==> src/rtl/word_fetch_if.sv <==
// Bus bundle for word_fetch: request/flush handshake, assembled word result
// and the byte-wide read port toward the RAM.
interface word_fetch_if #(
  parameter int ADDR_W = 17
);
  logic              req_in;
  logic [ADDR_W-1:0] addr_in;
  logic              flush_in;
  logic              busy_out;
  logic              valid_out;
  logic [31:0]       data_out;
  logic              ram_en_out;
  logic              ram_r_nw_out;
  logic [ADDR_W-1:0] ram_a_out;
  logic [7:0]        ram_d_in;

  modport slave (
    input  req_in, addr_in, flush_in, ram_d_in,
    output busy_out, valid_out, data_out, ram_en_out, ram_r_nw_out, ram_a_out
  );

  modport master (
    output req_in, addr_in, flush_in, ram_d_in,
    input  busy_out, valid_out, data_out, ram_en_out, ram_r_nw_out, ram_a_out
  );
endinterface

==> src/rtl/word_fetch.sv <==
// Fetches one little-endian 32-bit word as four byte reads from a RAM with a
// one-cycle read latency; result appears six cycles after the accept cycle.
module word_fetch #(
  parameter int ADDR_W = 17
) (
  input  logic        clk_in,
  input  logic        rstn_in,
  word_fetch_if.slave bus
);

  typedef enum logic [2:0] {
    IDLE = 3'd0,
    RD0  = 3'd1,
    RD1  = 3'd2,
    RD2  = 3'd3,
    RD3  = 3'd4,
    WAIT = 3'd5
  } state_t;

  state_t            state_r, state_s;
  logic [ADDR_W-1:0] base_r, base_s;
  logic [ADDR_W-1:0] ram_a_r, ram_a_s;
  logic              en_r, en_s;
  logic [31:0]       asm_r, asm_s;
  logic [31:0]       data_r, data_s;
  logic              valid_r, valid_s;
  logic              busy_r, busy_s;

  // Next-state and next-output computation; flush aborts any fetch in flight.
  always_comb begin
    state_s = state_r;
    base_s  = base_r;
    ram_a_s = ram_a_r;
    en_s    = 1'b0;
    asm_s   = asm_r;
    data_s  = data_r;
    valid_s = 1'b0;
    if ((state_r != IDLE) && bus.flush_in) begin
      state_s = IDLE;
    end else begin
      case (state_r)
        IDLE: begin
          if (bus.req_in && !bus.flush_in) begin
            state_s = RD0;
            base_s  = bus.addr_in;
            ram_a_s = bus.addr_in;
            en_s    = 1'b1;
          end else begin
            state_s = IDLE;
          end
        end
        RD0: begin
          state_s = RD1;
          ram_a_s = base_r + ADDR_W'(2'd1);
          en_s    = 1'b1;
        end
        // Bytes arrive one cycle behind their address and shift in from the top.
        RD1: begin
          state_s = RD2;
          ram_a_s = base_r + ADDR_W'(2'd2);
          en_s    = 1'b1;
          asm_s   = {bus.ram_d_in, asm_r[31:8]};
        end
        RD2: begin
          state_s = RD3;
          ram_a_s = base_r + ADDR_W'(2'd3);
          en_s    = 1'b1;
          asm_s   = {bus.ram_d_in, asm_r[31:8]};
        end
        RD3: begin
          state_s = WAIT;
          asm_s   = {bus.ram_d_in, asm_r[31:8]};
        end
        WAIT: begin
          state_s = IDLE;
          asm_s   = {bus.ram_d_in, asm_r[31:8]};
          data_s  = {bus.ram_d_in, asm_r[31:8]};
          valid_s = 1'b1;
        end
        default: begin
          state_s = IDLE;
        end
      endcase
    end
    busy_s = (state_s != IDLE);
  end

  // State register.
  always_ff @(posedge clk_in or negedge rstn_in) begin
    if (!rstn_in) begin
      state_r <= IDLE;
    end else begin
      state_r <= state_s;
    end
  end

  // Datapath and registered outputs.
  always_ff @(posedge clk_in or negedge rstn_in) begin
    if (!rstn_in) begin
      base_r  <= '0;
      ram_a_r <= '0;
      en_r    <= 1'b0;
      asm_r   <= 32'd0;
      data_r  <= 32'd0;
      valid_r <= 1'b0;
      busy_r  <= 1'b0;
    end else begin
      base_r  <= base_s;
      ram_a_r <= ram_a_s;
      en_r    <= en_s;
      asm_r   <= asm_s;
      data_r  <= data_s;
      valid_r <= valid_s;
      busy_r  <= busy_s;
    end
  end

  assign bus.busy_out     = busy_r;
  assign bus.valid_out    = valid_r;
  assign bus.data_out     = data_r;
  assign bus.ram_en_out   = en_r;
  assign bus.ram_a_out    = ram_a_r;
  assign bus.ram_r_nw_out = 1'b1;

endmodule

==> src/flat_wrapper.sv <==
// flat-port wrapper written by rule: the top's interface ports become plain ports
module word_fetch_flat 
#(
  parameter int ADDR_W = 17
)
  (clk_in, rstn_in, bus_req_in, bus_addr_in, bus_flush_in, bus_ram_d_in, bus_busy_out, bus_valid_out, bus_data_out, bus_ram_en_out, bus_ram_r_nw_out, bus_ram_a_out);
  word_fetch_if #(.ADDR_W(ADDR_W)) bus_i ();
  input  logic clk_in;
  input  logic rstn_in;
  input wire logic [$bits(bus_i.req_in)-1:0] bus_req_in;
  input wire logic [$bits(bus_i.addr_in)-1:0] bus_addr_in;
  input wire logic [$bits(bus_i.flush_in)-1:0] bus_flush_in;
  input wire logic [$bits(bus_i.ram_d_in)-1:0] bus_ram_d_in;
  output wire logic [$bits(bus_i.busy_out)-1:0] bus_busy_out;
  output wire logic [$bits(bus_i.valid_out)-1:0] bus_valid_out;
  output wire logic [$bits(bus_i.data_out)-1:0] bus_data_out;
  output wire logic [$bits(bus_i.ram_en_out)-1:0] bus_ram_en_out;
  output wire logic [$bits(bus_i.ram_r_nw_out)-1:0] bus_ram_r_nw_out;
  output wire logic [$bits(bus_i.ram_a_out)-1:0] bus_ram_a_out;
  assign bus_i.req_in = bus_req_in;
  assign bus_i.addr_in = bus_addr_in;
  assign bus_i.flush_in = bus_flush_in;
  assign bus_i.ram_d_in = bus_ram_d_in;
  assign bus_busy_out = bus_i.busy_out;
  assign bus_valid_out = bus_i.valid_out;
  assign bus_data_out = bus_i.data_out;
  assign bus_ram_en_out = bus_i.ram_en_out;
  assign bus_ram_r_nw_out = bus_i.ram_r_nw_out;
  assign bus_ram_a_out = bus_i.ram_a_out;
  word_fetch #(.ADDR_W(ADDR_W)) u_core (.clk_in(clk_in), .rstn_in(rstn_in), .bus(bus_i));
endmodule
==> config.mk <==
export PLATFORM = ihp-sg13g2
export DESIGN_NAME = word_fetch_flat
export DESIGN_NICKNAME = d
export VERILOG_FILES = /design/src/rtl/word_fetch_if.sv /design/src/rtl/word_fetch.sv /design/src/flat_wrapper.sv
export SDC_FILE = /design/constraint.sdc
export NUM_CORES = 1
export LEC_CHECK = 0
export ABC_CLOCK_PERIOD_IN_PS = 1100
export BUFFER_PORTS_ARGS = -buffer_cell sg13g2_buf_2
export CAP_MARGIN = 10
export CORE_MARGIN = 20
export CORE_UTILIZATION = 51
export CTS_CLUSTER_SIZE = 8
export DETAILED_ROUTE_END_ITERATION = 8
export GPL_ROUTABILITY_DRIVEN = 0
export PLACE_DENSITY = 0.78
export SETUP_SLACK_MARGIN = 0.2
export SYNTH_ARGS = -nofsm -noshare
export SYNTH_HDL_FRONTEND = slang
export SYNTH_SLANG_ARGS = --single-unit
==> constraint.sdc <==
create_clock -name clk_in -period 1.1 [get_ports clk_in]
set_clock_uncertainty 0.1 [all_clocks]
set_input_delay 0 -clock clk_in [delete_from_list [all_inputs] [get_ports clk_in]]
set_output_delay 0 -clock clk_in [all_outputs]
set_load 0.03 [all_outputs]
==> results.yml, run 1 <==
worst_setup_path:
  required_ps: 1210
  path_max_fanout: 6
  path_cells: "buf_2, or2_1, o21ai_1, buf_8, buf_8, buf_8, a221oi_1, a22oi_1"
  critical_path_arrival_ps: 1370
  slowest_delay_ps: 200
  path_common_cell: "buf_8"
  path_class: "register to register"
  cpMaxStageDelayCell: "dfrbpq_2"
  critPathCaptureType: "register"
  start_kind: "register"
final_layout:
  fin_area_sq_um: 11900
  final_nets: 684
  n_antenna_cell: 0
  drive_above_1_share: 0.323
  utilization: 0.743
  area_growth_syn_to_layout_pct: 41.2
yosys:
  ys_top_cells_by_area: "dfrbpq_1, mux2_1, a221oi_1"
  syn_area_sq_um: 8410
  yosys_warnings: 1
  yosysSeqAreaShare: 0.559
  synth_area_per_cell_sq_um: 20.6
  ys_types: 31
  synth_seq_cells: 96
  synth_area_leader_cell: "dfrbpq_1"
  yosysTopAreaCellShare: 0.559
  synth.net_count: 437
  synthCells: 408
clocking:
  cts_made_buffers: 17
  cts-root-buf: "buf_4"
  cts.sinks: 96
  clk_pin_slew_ps: 40
  cts_tree: "built"
  clock_path_buffers: 2
  cts_max_level: 4
  worstSkewPairLatency_ps: 350
power_and_ir_drop:
  switching_share: 0.270
  leakage_nw: 380
  peakVddDrop_mv: 9.43
  pwr-share-seq: 0.532
  power_mw: 12.9
  p_switching_mw: 3.49
  p_per_area_nw_per_um2: 1090
  p_clk_frac: 0.170
  p_int_mw: 9.44
  pwr-share-comb: 0.298
die:
  io_pins: 82
  die_w_um: 168
  design.die.area_sq_um: 28400
  die_h_um: 168
  core_area_sq_um: 16000
  tapCellCount: 0
  rows: 33
  start_util: 0.526
timing:
  worst_pin_slew_ps: 228
  timing.final.hold_violations: 0
  fanout_violations: 1
  post-route-min-period_ps: 1260
  setup_viol: 92
  post-route-period-util: 1.15
  maxSlewHeadroom: 0.909
  max_freq_ghz: 0.791
  setup_tns_ps: -7130
  setup_ws_ps: -164
  rsz0062_at_grt: "true"
  whs_ps: 48.9
  drv_slew: 0
route:
  vias: 4232
  wl_metal4_um: 1170
  drt-total-wl_um: 20200
  wl_per_cell_um: 30.2
  routed_via_density: 6.34
  drc_errors: 0
  drtAntennaViolNets: 0
  routed-wl-metal3_um: 8120
  highest_layer: "Metal5"
  first_pass_iters: 5
  wl_metal2_um: 10900
  drt_iter0_drc: 330
global_routing:
  grt_pass1_vias: 4292
  grt_usage: 0.0945
  grt_start_max_net_pins: 17
  grt_pass1_wl_um: 30400
  grt_overflow_total: 0
  antenna_found_initial: 0
place:
  dpl-instance-area_sq_um: 9970
  dp_hpwl_um: 13400
  port_buffers: 80
status:
  status: "finished with violations"
  violations: "fanout limit, setup timing"
worst_hold_path:
  hp-class: "primary input to register"
run:
  drv_cap: 0
## critical path, delay by kind of cell, from the launching register on
| kind | cells | cell delay [ps] |
|---|---|---|
| AOI/OAI and AO/OA | 3 | 350 |
| buffers and inverters | 4 | 360 |
| DFF | 1 | 200 |
| and+or+nand+nor | 1 | 120 |
## repair_timing
item	4_1_cts	5_1_grt
endpoints found under the hold margin	72	0
endpoints found under the setup margin	95	96
gates resized for setup	68	26
setup buffers	32	9
pin swaps	32	21
hold buffers	29	0
## synth_stat cells
cell / count
nand2b_2: 1
buf_8: 7
xnor2_1: 5
nor4_1: 9
and3_1: 4
nor3_1: 6
dfrbpq_1: 96
nand3b_1: 1
nand2b_1: 13
nor2_2: 1
inv_1: 24
a21oi_1: 9
nor2_1: 18
tiehi: 1
a221oi_1: 14
mux2_1: 74
nand3_1: 13
nor2b_1: 3
a21o_1: 5
and2_1: 3
and4_1: 1
or3_1: 2
xor2_1: 6
or2_1: 4
buf_2: 15
nand2_1: 14
buf_1: 12
buf_4: 4
a22oi_1: 16
nand4_1: 8
o21ai_1: 19
## power groups by stage
stage | combinational [mW] | sequential (mW) | clock (mW)
6_report | 3.86 | 6.88 | 2.19
5_1_grt | 4.11 | 6.98 | 2.35
4_1_cts | 3.61 | 6.86 | 2.19
3_5_place_dp | 3.25 | 6.86 | 0
3_3_place_gp | 3.15 | 6.81 | 0
2_1_floorplan | 1.91 | 7.13 | 0
## registers in the layout, summed over array words and instances, names as in the netlist
register,flops
u_core.bus.ram_a_out,17
u_core.base_r,17
u_core.asm_r,24
u_core.bus.busy_out,1
u_core.bus.data_out,32
u_core.bus.valid_out,1
u_core.state_r,3
u_core.bus.ram_en_out,1
## logic make-up after synthesis
family | share of synthesized area
flops | 0.559
mux | 0.160
other cells | 0.000863
compound gates | 0.0825
buf+inv | 0.0686
xor+xnor | 0.0190
simple gates | 0.110
## worst paths after layout
path,start,end,slack (ps),cells past startpoint
min reg2reg,u_core.bus.ram_a_out[1]$_DFFE_PN0P_,u_core.bus.ram_a_out[1]$_DFFE_PN0P_,200,2
max in group asynchronous,rstn_in,u_core.asm_r[12]$_DFFE_PN0P_,330,4
max,u_core.state_r[1]$_DFF_PN0_,u_core.bus.ram_a_out[7]$_DFFE_PN0P_,-160,8
max reg2reg,u_core.state_r[1]$_DFF_PN0_,u_core.bus.ram_a_out[7]$_DFFE_PN0P_,-160,8
min,bus_req_in,u_core.bus.ram_en_out$_DFF_PN0_,50,5
min in group asynchronous,rstn_in,u_core.asm_r[14]$_DFFE_PN0P_,190,2
## stage by stage
step / std cells / setup WS (ps)
floorplan: 408 / -64.2
global placement: 566 / -87.3
detailed placement: 566 / -141
CTS: 659 / -126
global route: 668 / -236
finish: 668 / -164
## final cells by class
class | count | area [sq um]
clock buffers | 32 | 501
fillers | 601 | 4110
inverters | 24 | 160
multi-input cells | 249 | 3290
flip-flops and latches | 96 | 4730
tie cells | 1 | 7.26
repair buffers | 266 | 3190
## routing by layer
metal   track usage  vias to the layer above
Metal1            -                     2027
Metal2        0.252                     2001
Metal3        0.138                      202
Metal4      0.00177                        2
Metal5            0                        -
## placed cells by master (no fill, tap or decap), types with 5 or more instances in the layout
cell type and instances:
a21o_1 5, a21oi_2 5, a221oi_1 14, a22oi_1 16, buf_1 100, buf_16 9, buf_2 112, buf_4 7
buf_8 41, dfrbpq_1 82, dfrbpq_2 14, dlygate4sd3_1 29, inv_1 20, mux2_1 74, nand2_1 9, nand2_2 5
nand2b_1 13, nand3_1 13, nand4_1 8, nor2_1 12, nor2_2 7, nor4_2 7, o21ai_1 19, xnor2_1 5
xor2_1 6
Power figures use the tool's default switching activity.
==> run 2, diff against run 1 <==
- SETUP_SLACK_MARGIN: 0.2 -> not set
==> run 2 against run 1 <==
The run still ends with fanout limit, setup timing unresolved. Maximum frequency shrank 4.8%. Critical path depth shrank 1. Combinational power rose by 6.0%. Clock power is 9.6% lower. Utilization is 0.44 points lower. Total power is 0.33% higher. Register-to-register slack got worse by 60 ps. Sequential cell count is the same. Routed wire length up 8.6%. Global-route usage is 0.39 points lower. Critical path type unchanged. Critical endpoint is now u_core.bus.ram_a_out[13]$_DFFE_PN0P_. Highest routed layer unchanged.
==> results.yml, run 2 (same netlist as run 1, synthesis figures left out) <==
status:
  status: "finished with violations"
  violations: "fanout limit, setup timing"
power_and_ir_drop:
  switching_share: 0.277
  pwr-share-comb: 0.316
  power_mw: 13.0
  leakage_nw: 391
  p_clk_frac: 0.152
  p_per_area_nw_per_um2: 1100
  peakVddDrop_mv: 13.3
  p_int_mw: 9.39
  pwr-share-seq: 0.532
  p_switching_mw: 3.59
timing:
  setup_ws_ps: -228
  post-route-min-period_ps: 1330
  post-route-period-util: 1.21
  timing.final.hold_violations: 0
  maxSlewHeadroom: 0.902
  max_freq_ghz: 0.753
  setup_viol: 87
  setup_tns_ps: -5440
  rsz0062_at_grt: "true"
  whs_ps: 125
  drv_slew: 0
  fanout_violations: 1
  worst_pin_slew_ps: 247
worst_setup_path:
  path_max_fanout: 5
  rr_startpoint: "u_core.base_r[2]$_DFFE_PN0P_"
  required_ps: 1210
  path_class: "register to register"
  critical_path_arrival_ps: 1440
  startpoint: "u_core.base_r[2]$_DFFE_PN0P_"
  critPathCaptureType: "register"
  start_kind: "register"
clocking:
  clock_path_buffers: 2
  cts_tree: "built"
  cts-root-buf: "buf_4"
  cts_made_buffers: 17
  cts_max_level: 4
  clk_pin_slew_ps: 40
  cts.sinks: 96
  worstSkewPairLatency_ps: 340
route:
  vias: 4380
  drt-total-wl_um: 21900
  routed_via_density: 6.67
  first_pass_iters: 5
  wl_per_cell_um: 33.4
  drc_errors: 0
  drt_iter0_drc: 367
  drtAntennaViolNets: 0
die:
  design.die.area_sq_um: 28400
  tapCellCount: 0
  core_area_sq_um: 16000
  die_h_um: 168
  start_util: 0.526
  rows: 33
  die_w_um: 168
  io_pins: 82
final_layout:
  final_cell_mix: "buf_2, buf_1, dfrbpq_1"
  fill_cells: 577
  n_antenna_cell: 0
  area_growth_syn_to_layout_pct: 40.4
  drive_above_1_share: 0.341
  largest_reg_flops: 32
  final_nets: 688
  fin_area_sq_um: 11800
  finalNonFillerCells: 657
  utilization: 0.739
  layout_commonest_cell: "buf_2"
place:
  dp_hpwl_um: 13400
  dpl-instance-area_sq_um: 9980
  dp_slack_ps: -145
  dp.cells: 574
  port_buffers: 80
global_routing:
  grt_usage: 0.0906
  grt_pass1_wl_um: 29400
  antenna_found_initial: 0
  grt_overflow_total: 0
  grt_start_max_net_pins: 17
  grt_pass1_vias: 4332
run:
  drv_cap: 0
worst_hold_path:
  hp-class: "primary input to register"
  worstHoldStart: "bus_ram_d_in[6]"
==> run 2: cell type report <==
type | count | area, sq um | share of cell area
timing repair buffer | 270 | 3230 | 0.273
clock buffer | 17 | 392 | 0.0332
tie | 1 | 7.26 | 0.000615
sequential | 96 | 4730 | 0.400
multi-input combinational | 249 | 3320 | 0.281
inverter | 24 | 142 | 0.0120
==> run 2: worst paths after layout <==
kind,to,slack (ps),depth (start not counted)
max,u_core.bus.ram_a_out[13]$_DFFE_PN0P_,-230,7
min,u_core.asm_r[30]$_DFFE_PN0P_,120,3
max reg2reg,u_core.bus.ram_a_out[13]$_DFFE_PN0P_,-230,7
min reg2reg,u_core.bus.ram_a_out[9]$_DFFE_PN0P_,200,2
max in group asynchronous,u_core.bus.data_out[1]$_DFFE_PN0P_,250,4
min in group asynchronous,u_core.base_r[4]$_DFFE_PN0P_,240,2
==> run 2: power by group through the flow <==
stage          Sequential [mW]  Clock, mW  Combinational [mW]
2_1_floorplan             7.13          0                1.73
3_3_place_gp              6.80          0                3.16
3_5_place_dp              6.86          0                3.24
4_1_cts                   6.84       1.97                3.60
5_1_grt                   7.00       2.10                4.33
6_report                  6.91       1.98                4.09
==> run 2: critical path: stages, from the launching register on <==
cell and delay [ps]:
dfrbpq_1 260, nand4_1 160, buf_4 120, buf_8 80, nor4_2 170, nand3_1 130, nor2b_2 110, a22oi_1 70
==> run 2: layer usage <==
| layer | part of all wire | routed length, um | vias to the layer above | track usage |
|---|---|---|---|---|
| Metal5 | 0.0038 | 83 | - | 0 |
| Metal4 | 0.083 | 1830 | 16 | 0.00177 |
| Metal3 | 0.40 | 8740 | 278 | 0.139 |
| Metal2 | 0.51 | 11300 | 2074 | 0.233 |
| Metal1 | - | - | 2012 | - |
==> run 2: repair_timing <==
action	CTS	global route
setup endpoints to repair	91	90
pin swaps	38	42
gates resized for setup	57	48
hold endpoints to repair	66	0
setup buffers	28	19
gates cloned	0	0
hold buffers	28	0
==> run 3, diff against run 2 <==
- ABC_CLOCK_PERIOD_IN_PS: 1100 -> 1500
- CORE_UTILIZATION: 51 -> 56
- PLACE_DENSITY: 0.78 -> 0.81
- SETUP_SLACK_MARGIN: not set -> 0.5
- clock period: 1.1 -> 1.5 ns (I/O delays scaled with it)
==> run 3 against run 2 <==
The run ends with fanout limit unresolved. Cell area fell by 0.71%. Via count rose by 6.9%. Utilization rose by 7.9 points.
==> results.yml, run 3 (same netlist as run 1, synthesis figures left out) <==
status:
  status: "finished with violations"
  violations: "fanout limit"
final_layout:
  drive_above_1_share: 0.325
  layout_commonest_cell: "buf_2"
  final_nets: 671
  largest_reg_flops: 32
  utilization: 0.818
  multi_input_area_sq_um: 3310
  fill_cells: 438
  regArea_sq_um: 4730
  area_growth_syn_to_layout_pct: 39.4
  final_cell_mix: "buf_2, buf_1, dfrbpq_1"
  n_antenna_cell: 0
timing:
  setup_ws_ps: 139
  drv_slew: 0
  fanout_violations: 1
  setup_viol: 0
  post-route-period-util: 0.907
  max_freq_ghz: 0.735
  post-route-min-period_ps: 1360
  timing.final.hold_violations: 0
  rsz0062_at_grt: "true"
  setup_tns_ps: 0
  worst_pin_slew_ps: 274
  maxSlewHeadroom: 0.891
worst_hold_path:
  whs_path_depth: 3
  hp-class: "primary input to register"
route:
  drtAntennaViolNets: 0
  first_pass_iters: 5
  drt-total-wl_um: 23700
  wl_per_cell_um: 36.2
  drt_iter0_drc: 607
  routed_via_density: 7.15
  vias: 4681
  drc_errors: 0
worst_setup_path:
  critPathCaptureType: "register"
  path_class: "register to register"
  path_max_fanout: 5
  start_kind: "register"
  required_ps: 1600
  critical_path_arrival_ps: 1460
  reg2regPathDepth: 6
power_and_ir_drop:
  leakage_nw: 294
  peakVddDrop_mv: 15.5
  p_per_area_nw_per_um2: 823
global_routing:
  grt_pass1_vias: 4276
  grt_usage: 0.102
  grt_start_max_net_pins: 17
  grt_overflow_total: 0
  grt_pass1_wl_um: 30200
  antenna_found_initial: 0
clocking:
  cts.sinks: 96
  cts_made_buffers: 17
  worstSkewPairLatency_ps: 340
  cts_max_level: 4
  clk_pin_slew_ps: 40
  cts-root-buf: "buf_4"
  cts_tree: "built"
  clock_path_buffers: 2
die:
  rows: 31
  die_h_um: 163
  design.die.area_sq_um: 26400
  io_pins: 82
  die_w_um: 163
  core_area_sq_um: 14300
  start_util: 0.586
  tapCellCount: 0
place:
  port_buffers: 80
  dp_slack_ps: 72.9
  dp_hpwl_um: 12300
run:
  drv_cap: 0
run 3: layer usage:
layer,GRT usage,vias to the layer above,wire (um),share of wire
Metal4,0.00780,29,3300,0.14
Metal2,0.270,2194,11200,0.47
Metal1,-,2006,-,-
Metal5,0,-,155,0.0065
Metal3,0.146,452,9020,0.38
run 3: worst max-delay path, cell delays in order, from the launching register on:
cell and delay (ps):
dfrbpq_2 230, nand4_1 210, buf_2 160, nor4_2 130, xor2_1 100, a221oi_1 180
a22oi_1 120
run 3: final cells by class:
type                       count  share of cell area
inverter                      24              0.0124
timing repair buffer         253               0.259
sequential                    96               0.404
tie                            1            0.000619
multi-input combinational    249               0.282
clock buffer                  32              0.0427
run 3: path summary, 6_finish.rpt:
check	start	end	slack (ps)
max	u_core.base_r[4]$_DFFE_PN0P_	u_core.bus.ram_a_out[15]$_DFFE_PN0P_	140
min reg2reg	u_core.bus.ram_a_out[1]$_DFFE_PN0P_	u_core.bus.ram_a_out[1]$_DFFE_PN0P_	200
max in group asynchronous	rstn_in	u_core.state_r[0]$_DFF_PN0_	620
max reg2reg	u_core.base_r[4]$_DFFE_PN0P_	u_core.bus.ram_a_out[15]$_DFFE_PN0P_	140
min	bus_ram_d_in[0]	u_core.bus.data_out[24]$_DFFE_PN0P_	120
min in group asynchronous	rstn_in	u_core.bus.data_out[24]$_DFFE_PN0P_	170
run 3: timing repair:
item,CTS,global route
pin swaps,25,28
endpoints found under the setup margin,95,95
resized for setup,101,32
setup buffers,60,26
hold endpoints to repair,71,0
hold buffers,28,0
run 3: power by group:
part | switching (mW) | internal, mW | total (mW)
clock | 0.714 | 0.918 | 1.63
combinational | 1.56 | 1.30 | 2.86
sequential | 0.506 | 4.65 | 5.15
total | 2.78 | 6.87 | 9.65
run 3: stage by stage:
step	power (mW)	hold WS [ps]	area [sq um]	cells
6_report	9.65	118	11700	655
5_1_grt	9.94	97.7	11700	655
4_1_cts	9.12	110	11300	629
3_5_place_dp	7.10	89.0	9240	509
3_3_place_gp	7.01	90.6	9230	508
2_1_floorplan	6.60	-37.2	8750	408
